--- src/rtl/jk_bank_pkg.sv ---
// Shared FSM state and JK cell excitation codes for the JK bank driver.
// Codes are {J,K} as seen by the external bank cells.
package jk_bank_pkg;

  typedef enum logic [1:0] {
    IDLE  = 2'd0,
    DRIVE = 2'd1,
    CHECK = 2'd2
  } state_e;

  localparam logic [1:0] JK_HOLD = 2'b00;
  localparam logic [1:0] JK_CLR  = 2'b10;
  localparam logic [1:0] JK_SET  = 2'b01;
  localparam logic [1:0] JK_TGL  = 2'b11;

endpackage

--- src/rtl/jk_excite_bit.sv ---
// One-cell excitation: maps (current, target) to {J,K}; purely combinational, no handshake.
// Build option JK_BANK_DRIVER_TOGGLE_EN drives every changing cell with the toggle code.
module jk_excite_bit
  import jk_bank_pkg::*;
(
  input  logic       e_i,
  input  logic       t_i,
  output logic [1:0] jk_o
);

  always_comb begin
    jk_o = JK_HOLD;
    if (e_i != t_i) begin
`ifdef JK_BANK_DRIVER_TOGGLE_EN
      jk_o = JK_TGL;
`else
      jk_o = t_i ? JK_SET : JK_CLR;
`endif
    end
  end

endmodule

--- src/rtl/jk_bank_driver.sv ---
// Loads target words into an external JK bank: handshake -> DRIVE -> CHECK, done 3 edges later;
// tgt_ready is low while a word is in flight. Option JK_BANK_DRIVER_TOGGLE_EN selects toggle excitation.
module jk_bank_driver
  import jk_bank_pkg::*;
#(
  parameter int WIDTH = 8,
  parameter int CNT_W = 8
) (
  input  logic             clk,
  input  logic             rst,
  input  logic             tgt_valid,
  output logic             tgt_ready,
  input  logic [WIDTH-1:0] tgt_data,
  output logic [WIDTH-1:0] jk_j,
  output logic [WIDTH-1:0] jk_k,
  input  logic [WIDTH-1:0] q_fb,
  output logic [WIDTH-1:0] exp_q,
  output logic             busy,
  output logic             done,
  output logic             err,
  output logic [CNT_W-1:0] err_cnt,
  input  logic             err_clr
);

  localparam logic [CNT_W-1:0] CNT_ONE = CNT_W'(1);
  localparam logic [CNT_W-1:0] CNT_MAX = '1;

  state_e           state_q, state_d;
  logic             ready_q, ready_d;
  logic [WIDTH-1:0] tgt_q,   tgt_d;
  logic [WIDTH-1:0] j_q,     j_d;
  logic [WIDTH-1:0] k_q,     k_d;
  logic [WIDTH-1:0] exp_q_q, exp_q_d;
  logic             err_q,   err_d;
  logic [CNT_W-1:0] cnt_q,   cnt_d;
  logic             done_q,  done_d;

  logic [WIDTH-1:0] exc_j, exc_k;

  for (genvar i = 0; i < WIDTH; i++) begin : g_bit
    logic [1:0] jk_bit;
    jk_excite_bit u_bit (
      .e_i  (exp_q_q[i]),
      .t_i  (tgt_data[i]),
      .jk_o (jk_bit)
    );
    assign exc_j[i] = jk_bit[1];
    assign exc_k[i] = jk_bit[0];
  end

  always_comb begin
    state_d = state_q;
    ready_d = ready_q;
    tgt_d   = tgt_q;
    j_d     = '0;
    k_d     = '0;
    exp_q_d = exp_q_q;
    err_d   = err_q;
    cnt_d   = cnt_q;
    done_d  = 1'b0;

    if (err_clr) begin
      err_d = 1'b0;
      cnt_d = '0;
    end

    case (state_q)
      IDLE: begin
        ready_d = 1'b1;
        if (tgt_valid && ready_q) begin
          tgt_d   = tgt_data;
          j_d     = exc_j;
          k_d     = exc_k;
          ready_d = 1'b0;
          state_d = DRIVE;
        end
      end
      DRIVE: begin
        state_d = CHECK;
      end
      CHECK: begin
        state_d = IDLE;
        ready_d = 1'b1;
        done_d  = 1'b1;
        if (q_fb == tgt_q) begin
          exp_q_d = tgt_q;
        end else begin
          // Resync to what the bank really holds; a mismatch overrides a same-edge clear.
          exp_q_d = q_fb;
          err_d   = 1'b1;
          if (err_clr) begin
            cnt_d = CNT_ONE;
          end else if (cnt_q != CNT_MAX) begin
            cnt_d = cnt_q + CNT_ONE;
          end
        end
      end
      default: begin
        state_d = IDLE;
        ready_d = 1'b0;
      end
    endcase
  end

  always_ff @(posedge clk or posedge rst) begin
    if (rst) begin
      state_q <= IDLE;
      ready_q <= 1'b0;
      tgt_q   <= '0;
      j_q     <= '0;
      k_q     <= '0;
      exp_q_q <= '0;
      err_q   <= 1'b0;
      cnt_q   <= '0;
      done_q  <= 1'b0;
    end else begin
      state_q <= state_d;
      ready_q <= ready_d;
      tgt_q   <= tgt_d;
      j_q     <= j_d;
      k_q     <= k_d;
      exp_q_q <= exp_q_d;
      err_q   <= err_d;
      cnt_q   <= cnt_d;
      done_q  <= done_d;
    end
  end

  assign tgt_ready = ready_q;
  assign jk_j      = j_q;
  assign jk_k      = k_q;
  assign exp_q     = exp_q_q;
  assign busy      = (state_q != IDLE);
  assign done      = done_q;
  assign err       = err_q;
  assign err_cnt   = cnt_q;

endmodule

--- config.mk ---
export PLATFORM = ihp-sg13g2
export DESIGN_NAME = jk_bank_driver
export DESIGN_NICKNAME = d
export VERILOG_FILES = /design/src/rtl/jk_bank_pkg.sv /design/src/rtl/jk_excite_bit.sv /design/src/rtl/jk_bank_driver.sv
export SDC_FILE = /design/constraint.sdc
export NUM_CORES = 1
export LEC_CHECK = 0
export ABC_AREA = 1
export ABC_CLOCK_PERIOD_IN_PS = 1900
export BUFFER_PORTS_ARGS = -buffer_cell sg13g2_buf_2
export CAP_MARGIN = 20
export CORE_MARGIN = 20
export CORE_UTILIZATION = 52
export DETAILED_ROUTE_END_ITERATION = 7
export GPL_ROUTABILITY_DRIVEN = 0
export MAX_ROUTING_LAYER = Metal4
export PLACE_DENSITY_LB_ADDON = 0.15
export SYNTH_ARGS = -nofsm -noshare
export SYNTH_HDL_FRONTEND = slang
export SYNTH_SLANG_ARGS = --single-unit
--- constraint.sdc ---
create_clock -name clk -period 1.9 [get_ports clk]
set_input_delay 0.475 -clock clk [delete_from_list [all_inputs] [get_ports clk]]
set_output_delay 0.475 -clock clk [all_outputs]
set_load 0.05 [all_outputs]
Word-level counts from Yosys, hierarchy flattened
Index checks and enable logic that the tools add are counted.

Register bits after elaboration: 45. Bits of input ports: 20. Word-level logic and storage cells: 61.

Equal/unequal tests: 13. Reductions and logical operators: 4. Multiplexer cells: 34. Add/subtract/negate cells: 1.

Operators with widths (number): 8-bit 2-to-1 mux (10); 2-bit 2-to-1 mux (17); 8-bit by 1-bit adder with 8-bit output (second input constant) (1); 8-bit equality test (1); 1-bit inequality test (8); 8-bit inequality test (second input constant) (1); 1-bit 2-to-1 mux (5); 2-bit case mux with 2 select lines (1); 1-bit case mux with 3 select lines (1); 2-bit by 1-bit equality test with 1-bit output (second input constant) (1); 2-bit equality test (second input constant) (1); 2-bit logical NOT (1); 2-bit inequality test (second input constant) (1); 2-bit AND reduction (1); 2-bit nonzero test (1); 1-bit logical AND (1).

Depth between registers and ports, before layout
Gate-level depths: netlist of run 1.

Depth after elaboration: 5. Depth in mapped cells: 8. Gate-level depth less buffers: 8.

Cells and area by module
Synthesis of run 1 repeated with hierarchy kept, for this count alone.

Cell total of the unflattened synthesis: 199. Area, all modules: 3694.1 sq um.

By module, submodules not included: jk_bank_driver (area an instance 3403.8 sq um, times used 1, sequential area each 2204.5 sq um, cells an instance 167); jk_excite_bit (area an instance 36.3 sq um, times used 8, sequential area each 0.0 sq um, cells an instance 4).

Worst setup path before layout of run 1
Ideal clock, no wire load.

Path type: register to register. Start point: reg cnt_q[1], in the netlist err_cnt[1]. End point: reg cnt_q[3], in the netlist err_cnt[3]. Clock period less this slack: 1200 ps. Required time: 1780 ps. Setup time: 120 ps. Setup slack: 700 ps. Cell stages (with the launch flop): 7. Data arrival time: 1080 ps. Path buffers: 0. Path through: dfrbpq_1 -> nand3_1 -> nor3_2 -> nand4_1 -> nand2_2 -> nor2_1 -> nor2_1.

Longest elaborated chain between the ends: 5.

Ends and longest elaborated chain: from (decl) (RTL line jk_bank_driver.sv:35) `logic [CNT_W-1:0] cnt_q, cnt_d;`; from (signal assigned) (RTL line jk_bank_driver.sv:124) `cnt_q <= cnt_d;`; 8-bit by 1-bit adder with 8-bit output / 8-bit inequality test (equally long branches) (RTL line jk_bank_driver.sv:94, jk_bank_driver.sv:93); 8-bit 2-to-1 mux (*) (RTL line jk_bank_driver.sv:93) `end else if (cnt_q != CNT_MAX) begin`; 8-bit 2-to-1 mux (*) (RTL line jk_bank_driver.sv:91) `if (err_clr) begin`; 8-bit 2-to-1 mux (*) (RTL line jk_bank_driver.sv:85) `if (q_fb == tgt_q) begin`; 8-bit 2-to-1 mux (*) (RTL line jk_bank_driver.sv:67) `case (state_q)`; net cnt_d[3] (RTL line jk_bank_driver.sv:35).

The timed path passes the listed nets; every way through them passes the cells marked *. A chain may end at the register's enable or synchronous reset.

Final worst setup path of run 1
Start point: reg cnt_q[1], in the netlist err_cnt[1]. End point: reg cnt_q[4], in the netlist err_cnt[4].

Same word-level chain as after synthesis.

==> results of run 1 <==
==> critical path, stage by stage (launching register included) <==
cell	delay (ps)
dfrbpq_1	240
nand3_1	230
nor3_2	200
nand4_1	220
nand2_2	110
nor2_1	50
nor2_1	50
==> cells by family after synthesis <==
group / count (synthesis) / synth area share (%)
buffers and inverters: 37 / 6.34
AO/OA/AOI/OAI: 21 / 5.56
XOR/XNOR: 11 / 4.58
AND/OR/NAND/NOR: 83 / 19.3
multiplexers: 2 / 1.04
flip-flops: 45 / 63.2
==> power groups by stage <==
stage                     combinational, mW  sequential [mW]  clock (mW)
after floorplan                       0.518             1.96           0
after global placement                0.918             1.80           0
after detailed placement              0.928             1.81           0
after CTS                             0.931             1.79       0.389
after global routing                  0.996             1.81       0.423
final                                 0.917             1.79       0.378
==> stage by stage <==
step	hold slack, ps	std cells	cell area, um^2
global placement	259	256	4010
floorplan	241	199	3490
global route	281	268	4150
finish	269	268	4150
detailed placement	255	256	4010
CTS	270	268	4150
==> registers in the layout, indices dropped and copies added, names as in the netlist <==
register   cells
done           1
tgt_q          8
jk_j           8
exp_q          8
tgt_ready      1
err_cnt        8
jk_k           8
err            1
state_q        2
==> cells in the final DEF (no fill, tap or decap) <==
cell type	netlist	routed
buf_2	0	57
dfrbpq_1	45	45
nand2_1	34	34
inv_1	26	29
nor2_1	21	21
xnor2_1	11	11
o21ai_1	11	11
buf_1	11	11
nor3_1	10	10
a21oi_1	9	9
buf_4	0	9
nand3_1	5	5
nor2b_1	4	4
nand2b_1	3	3
and3_1	2	2
mux2_1	2	2
nor2_2	1	1
nor3_2	1	1
nand4_1	1	1
nand2_2	1	1
a21o_1	1	1
==> layout make-up <==
cell class	instances	area, um^2
fill	306	2020
clock inverter	3	16.3
multi-input combinational	117	1060
clock buffer	9	131
inverter	26	142
sequential	45	2200
timing repair buffer	68	597
==> routing by layer <==
metal / global-route usage, % / up-vias / wire [um]
Metal1: - / 791 / -
Metal2: 14.6 / 583 / 3280
Metal3: 9.43 / 4 / 2650
Metal4: 0 / 0 / 10
Metal5: - / - / 0
==> worst min-delay path by stage <==
stage               endpoint  slack (ps)      from
finish               jk_k[7]         270  exp_q[7]
global route         jk_k[7]         280  exp_q[7]
CTS                  jk_k[7]         270  exp_q[7]
detailed placement   jk_k[0]         260  exp_q[0]
global placement     jk_k[2]         260  exp_q[2]
floorplan            jk_k[0]         240  exp_q[0]
==> run_results.csv, run 1 <==
group,metric,value,unit
synth,synth_area_leader_cell,"dfrbpq_1",
final_layout,layout-drive-gt1-share,25.7,%
floorplan,nWellTaps,0,
synth,ys_ff_latch,45,
drt,num_vias,1378,
timing,relSlewSlack,89.1,%
pwr,power.leakage,149,nW
timing,setup_tns,0,ps
critical_path,rr_worst_depth,6,
synth,synth_commonest_cells,"dfrbpq_1 (45), nand2_1 (34), inv_1 (26)",
timing,drv_fanout,0,
critical_path,r2r-end,"err_cnt[4]",
drt,ant_nets,0,
synth,synth.avg_cell_area,17.5,um^2
synth,yosys.area.top_type_share,63.2,%
clock_tree,cts_tree,"done",
global_route,grt_pass1_wl,9.32,mm
pwr,p_int,2.15,mW
pwr,p_sw,0.939,mW
clock_tree,post_cts_resize_count,0,
pwr,total_power,3.08,mW
floorplan,die_w,122,um
timing,finalCritPeriodShare,64.4,%
global_route,grtUsageTotal,8.16,%
synth,synth_cell_types,19,
clock_tree,cts_setup_buffers,0,
pwr,vdd_drop_max,8.27,mV
synth,synthTopCellsByArea,"dfrbpq_1 (63%), nand2_1 (7.1%), xnor2_1 (4.6%)",
final_layout,synthToLayoutAreaGrowth,19.0,%
clock_tree,cts.sinks,45,
global_route,grt_pass1_vias,1475,
timing,finClkSkew,7.77,ps
floorplan,ios,56,
critical_path,critPathCapture,"err_cnt[4]",
pwr,swShare,30.4,%
min_path,hold_depth,1,
global_route,overflow,0,
clock_tree,cts_buffers,9,
critical_path,cp_max_fo,5,
timing,max_freq,818,MHz
synth,synth_ff_type,"dfrbpq_1",
floorplan,die_area,14900,um^2
placement,hpwl,4.79,mm
synth,yosysSeqAreaShare,63.2,%
critical_path,startpoint,"err_cnt[1]",
floorplan,coreArea,6170,um^2
pwr,clock_power_share,12.3,%
synth,syn_inst,199,
drt,detail_route.wl_per_cell,22.1,um
drt,first_pass_iters,4,
drt,routed_via_density,5.14,
floorplan,start_util,56.6,%
critical_path,cp.arrival,1330,ps
timing,grt_setup_unrepaired,"no",
clock_tree,insertion_delay,230,ps
global_route,grt_max_degree,9,
placement,post-place-ws,500,ps
placement,io_buffers,55,
synth,yosysWarnings,1,
synth,synth_area,3490,um^2
global_route,antenna_found_initial,0,
timing,hold_violations,0,
synth,synth.most_common_cell,"dfrbpq_1",
timing,final_max_slew_viol_count,0,
pwr,p_per_area,743,nW/um^2
critical_path,endpoint_kind,"flop",
critical_path,worstSetupPathType,"flop to flop",
final_layout,nets,287,
critical_path,cp-start-kind,"flop",
floorplan,die_h,122,um
clock_tree,cts_root_buf,"buf_4",
critical_path,reg2reg_slack,680,ps
clock_tree,cts_buffer_depth,2,
drt,drc,0,
final_layout,diodes,0,
timing,min_period,1220,ps
drt,drt_iter0_drc,48,
clock_tree,postCtsHoldBufs,0,
drt,routed_wl,5.93,mm
timing,worstMarginPinSlew,274,ps
min_path,hp-class,"flop to flop",
critical_path,r2r_start,"err_cnt[1]",
flow_run,timing.max_cap.violations,0,
final_layout,fin_util,67.3,%
floorplan,std_cell_rows,20,
timing,setup_viol,0,
run_status,outcome,"finished, final reports clean",
synth,synth_nets,219,
critical_path,crit_required,2000,ps
pwr,comb_power_share,29.7,%
timing,setup_ws,677,ps
clock_tree,clk_pin_slew,50,ps
pwr,power_frac_seq,58.0,%
clock_tree,htreeDepth,3,
(Power assumes the default switching activity.)
==> inputs of run 2 (changes only) <==
- ABC_CLOCK_PERIOD_IN_PS: 1900 -> 1200
- clock period: 1.9 -> 1.2 ns (I/O delays scaled with it)
==> run 2 against run 1 <==
  * Combinational power increased by 66%
  * Core utilization increased by 1.5 points
  * Highest routed layer unchanged
  * Critical path depth increased by 2
  * Sequential power increased by 58%
  * Largest power group unchanged
  * Flip-flop and latch count unchanged
  * Cell area increased by 2.2%
  * Clock power increased by 57%
  * Maximum frequency increased by 19%
  * Routed wire length increased by 3.2%
  * Cell count increased by 3.0%
==> run_results.csv, run 2 (same netlist as run 1, synthesis figures left out) <==
group,metric,value,unit
min_path,hold_path.startpoint,"tgt_data[1]",
clock_tree,cts_buffers,9,
timing,setup_tns,0,ps
critical_path,r2r-end,"err_cnt[6]",
global_route,overflow,0,
placement,hpwl,4.97,mm
placement,detailed_place.area,4100,um^2
pwr,vdd_drop_max,5.08,mV
timing,finalCritPeriodShare,85.9,%
final_layout,final_cell_mix,"buf_2 (58), dfrbpq_1 (45), nand2_1 (34)",
clock_tree,postCtsHoldBufs,0,
final_layout,design_area,4250,um^2
floorplan,die_h,122,um
global_route,grt_pass1_wl,9.63,mm
clock_tree,clk_pin_slew,50,ps
drt,detail_route.wl_per_cell,22.2,um
drt,first_pass_iters,4,
placement,io_buffers,55,
timing,drv_fanout,0,
timing,worstMarginPinSlew,231,ps
floorplan,start_util,56.6,%
timing,hold_ws,196,ps
floorplan,die_area,14900,um^2
floorplan,die_w,122,um
clock_tree,cts_buffer_depth,2,
drt,routed_wl,6.12,mm
timing,min_period,1030,ps
floorplan,coreArea,6170,um^2
flow_run,timing.max_cap.violations,0,
timing,final_max_slew_viol_count,0,
critical_path,rr_worst_depth,8,
critical_path,cpPeakStageDelay,210,ps
critical_path,path_cells,"nand3_1, nor3_2, buf_1, nand2_1, nor2b_1, a21oi_1, nand2_1, nand2_1",
pwr,p_per_area,1160,nW/um^2
critical_path,path_buf_inv,1,
timing,hold_violations,0,
floorplan,std_cell_rows,20,
final_layout,finalNonFillerCells,276,
final_layout,nets,295,
critical_path,crit_required,1310,ps
critical_path,cp.arrival,1140,ps
drt,ant_nets,0,
clock_tree,cts_root_buf,"buf_4",
final_layout,synthToLayoutAreaGrowth,21.7,%
critical_path,cp_max_fo,4,
floorplan,ios,56,
pwr,total_power,4.93,mW
critical_path,worstSetupPathType,"flop to flop",
timing,setup_viol,0,
min_path,hold_depth,2,
timing,grt_setup_unrepaired,"no",
drt,top_layer,"Metal4",
min_path,min_to,"jk_j[1]",
critical_path,slowest_stage,"dfrbpq_1",
drt,drt_iter0_drc,32,
placement,place_inst,264,
drt,metal3WireLength,2.77,mm
clock_tree,cts_setup_buffers,0,
drt,num_vias,1434,
drt,wl_metal2,3.31,mm
critical_path,reg2reg_slack,170,ps
clock_tree,post_cts_resize_count,0,
timing,relSlewSlack,90.8,%
run_status,outcome,"finished, final reports clean",
timing,finClkSkew,5.93,ps
drt,drc,0,
final_layout,layout-drive-gt1-share,26.8,%
critical_path,endpoint_kind,"flop",
drt,routed_via_density,5.20,
floorplan,nWellTaps,0,
timing,max_freq,970,MHz
drt,wl_metal4,38,um
global_route,grtUsageTotal,8.41,%
critical_path,crit_family,"simple AND/OR/NAND/NOR gates",
final_layout,mostFrequentLayoutCell,"buf_2",
min_path,hp-class,"primary input to flop",
clock_tree,htreeDepth,3,
global_route,antenna_found_initial,0,
clock_tree,cts_tree,"done",
pwr,power.leakage,144,nW
clock_tree,cts.sinks,45,
clock_tree,insertion_delay,230,ps
global_route,grt_pass1_vias,1513,
global_route,grt_max_degree,9,
critical_path,cp-start-kind,"flop",
critical_path,crit_top_cell,"nand2_1",
critical_path,r2r_start,"err_cnt[2]",
final_layout,diodes,0,
-- run 2: changes by cell type in the layout (fill, tap and decap cells not counted) --
cell | previous run | this run
buf_2 | 57 | 58
inv_1 | 29 | 28
buf_4 | 9 | 11
inv_2 | 0 | 1
buf_8 | 0 | 1
buf_1 | 11 | 15
-- run 2: how the worst max path moves through the flow --
stage	from	to	slack, ps	cells after the start
after floorplan	err_cnt[1]	err_cnt[3]	5	6
after global placement	q_fb[3]	err_cnt[3]	110	9
after detailed placement	q_fb[3]	err_cnt[2]	80	9
after CTS	err_cnt[2]	err_cnt[6]	170	8
after global routing	err_cnt[2]	err_cnt[6]	100	8
final	err_cnt[2]	err_cnt[6]	170	8
-- run 2: layout make-up --
cell class                 count  area, um^2
fill                         306        1920
sequential                    45        2200
inverter                      26         143
clock buffer                   9         131
multi-input combinational    117        1060
timing repair buffer          76         688
clock inverter                 3        16.3
-- run 2: through the flow --
stage                     setup WS [ps]  utilization (%)
after floorplan                    5.05                -
after global placement              107             66.4
after detailed placement           83.5             66.4
after CTS                           174             68.8
after global routing                101             68.8
final                               170             68.8
-- run 2: per-layer routing --
layer | vias to the layer above | global-route usage (%)
Metal2 | 625 | 15.4
Metal3 | 6 | 9.50
Metal1 | 803 | -
Metal5 | - | -
Metal4 | 0 | 0
-- run 2: power breakdown --
group,switching [mW],internal [mW]
Combinational,1.02,0.498
Sequential,0.166,2.65
Clock,0.311,0.283
Total,1.50,3.44
==> inputs of run 3 (changes only) <==
- RECOVER_POWER: not set -> 25
- SETUP_SLACK_MARGIN: not set -> 0.3
==> run 3 against run 2 <==
  * Critical path depth fell by 1
  * Routed wire length grew 14%
  * Highest routed layer unchanged
  * Core utilization increased by 8.8 points
  * Sequential power up 2%
==> run_results.csv, run 3 (same netlist as run 1, synthesis figures left out) <==
group,metric,value,unit
clock_tree,cts_buffers,9,
final_layout,diodes,0,
placement,hpwl,4.75,mm
final_layout,layout-drive-gt1-share,38.7,%
floorplan,std_cell_rows,20,
global_route,busiest_layer,"Metal2",
timing,setup_ws,160,ps
drt,detail_route.wl_per_cell,23.4,um
timing,hold_violations,0,
pwr,p_per_area,1160,nW/um^2
global_route,grt_pass1_wl,9.86,mm
timing,setup_tns,0,ps
floorplan,start_util,56.6,%
clock_tree,htreeDepth,3,
drt,first_pass_iters,4,
global_route,grtUsageTotal,8.54,%
clock_tree,clk_pin_slew,50,ps
clock_tree,cts_tree,"done",
final_layout,fillCellCount,251,
global_route,grt_max_degree,9,
final_layout,nets,312,
global_route,grt_util_metal4,0,%
global_route,use_metal2,15.6,%
placement,post-place-ws,80.8,ps
drt,ant_nets,0,
pwr,vdd_drop_max,27.8,mV
final_layout,fin_util,77.6,%
global_route,grt_pass1_vias,1597,
placement,io_buffers,55,
critical_path,path_cells,"nand3_1, nor3_2, nand4_1, buf_2, nand2_2, nand2_1, nand2_1",
timing,final_max_slew_viol_count,0,
timing,max_freq,961,MHz
global_route,antenna_found_initial,0,
final_layout,final_cell_mix,"buf_2 (44), buf_1 (29), dfrbpq_1 (29)",
critical_path,crit_top_cell,"nand2_1",
timing,relSlewSlack,91.8,%
floorplan,die_w,122,um
clock_tree,cts_buffer_depth,2,
final_layout,synthToLayoutAreaGrowth,37.2,%
timing,setup_viol,0,
clock_tree,insertion_delay,220,ps
min_path,hp-class,"primary input to flop",
floorplan,die_h,122,um
drt,drc,0,
final_layout,mostFrequentLayoutCell,"buf_2",
global_route,metal3_usage,9.62,%
clock_tree,postCtsHoldBufs,0,
timing,drv_fanout,0,
run_status,outcome,"finished, final reports clean",
drt,routed_wl,6.95,mm
drt,num_vias,1526,
floorplan,nWellTaps,0,
pwr,power.leakage,129,nW
critical_path,endpoint_kind,"flop",
timing,finalCritPeriodShare,86.7,%
drt,routed_via_density,5.14,
global_route,overflow,0,
floorplan,coreArea,6170,um^2
critical_path,slowest_stage,"dfrbpq_2",
clock_tree,cts_root_buf,"buf_4",
critical_path,cp.arrival,1150,ps
critical_path,crit_required,1310,ps
critical_path,worstSetupPathType,"flop to flop",
clock_tree,cts.sinks,45,
timing,worstMarginPinSlew,205,ps
flow_run,timing.max_cap.violations,0,
floorplan,ios,56,
drt,drt_iter0_drc,59,
floorplan,die_area,14900,um^2
timing,grt_setup_unrepaired,"yes",
critical_path,cpPeakStageDelay,210,ps
critical_path,cp_max_fo,4,
critical_path,cp-start-kind,"flop",
timing,min_period,1040,ps
timing,finClkSkew,6.96,ps
## run 3: final cells by class
| class | count | area [um^2] | area share [%] |
|---|---|---|---|
| Clock buffer | 13 | 160 | 3.33 |
| Clock inverter | 3 | 16.3 | 0.341 |
| Inverter | 26 | 145 | 3.03 |
| Multi-Input combinational cell | 117 | 1130 | 23.6 |
| Sequential cell | 45 | 2230 | 46.6 |
| Timing Repair Buffer | 93 | 1100 | 23.1 |
## run 3: critical path: cells and delay by family, from the launching register on
family,cells,cell delay [ps]
buffers and inverters,1,130
flip-flops,1,210
AND/OR/NAND/NOR,6,580
## run 3: repair_timing
| item | CTS | global route |
|---|---|---|
| resized for setup | 30 | 46 |
| setup endpoints to repair | 28 | 36 |
| setup buffers | 9 | 9 |
| gates cloned | 0 | 0 |
| pin swaps | 6 | 13 |
| hold endpoints to repair | 0 | 0 |
## run 3: routing by layer
layer | up-vias | routed length (um)
Metal3 | 15 | 2810
Metal5 | - | 0
Metal2 | 668 | 4080
Metal1 | 843 | -
Metal4 | 0 | 64
## run 3: through the flow
stage          cell area [um^2]  instances  hold WS (ps)  total power [mW]
2_1_floorplan              3500        199           241              3.94
3_3_place_gp               4080        263           249              4.35
3_5_place_dp               4080        263           253              4.37
4_1_cts                    4450        288           187              5.17
5_1_grt                    4790        297           178              5.82
6_report                   4790        297           199              5.57
## run 3: worst paths after layout
| path | start | end | slack [ps] | cells past startpoint |
|---|---|---|---|---|
| worst min-delay path | tgt_data[0] | jk_j[0] | 200 | 2 |
| min in group asynchronous | rst | tgt_ready | 400 | 2 |
| max in group asynchronous | rst | exp_q[1] | 350 | 4 |
| worst max register to register | err_cnt[1] | err_cnt[0] | 160 | 7 |
| worst max-delay path | err_cnt[1] | err_cnt[0] | 160 | 7 |
| worst min register to register | exp_q[2] | jk_k[2] | 270 | 1 |
## run 3: report_power, final
group / internal [mW] / switching [mW]
combinational: 0.889 / 1.14
sequential: 2.69 / 0.201
clock: 0.321 / 0.332
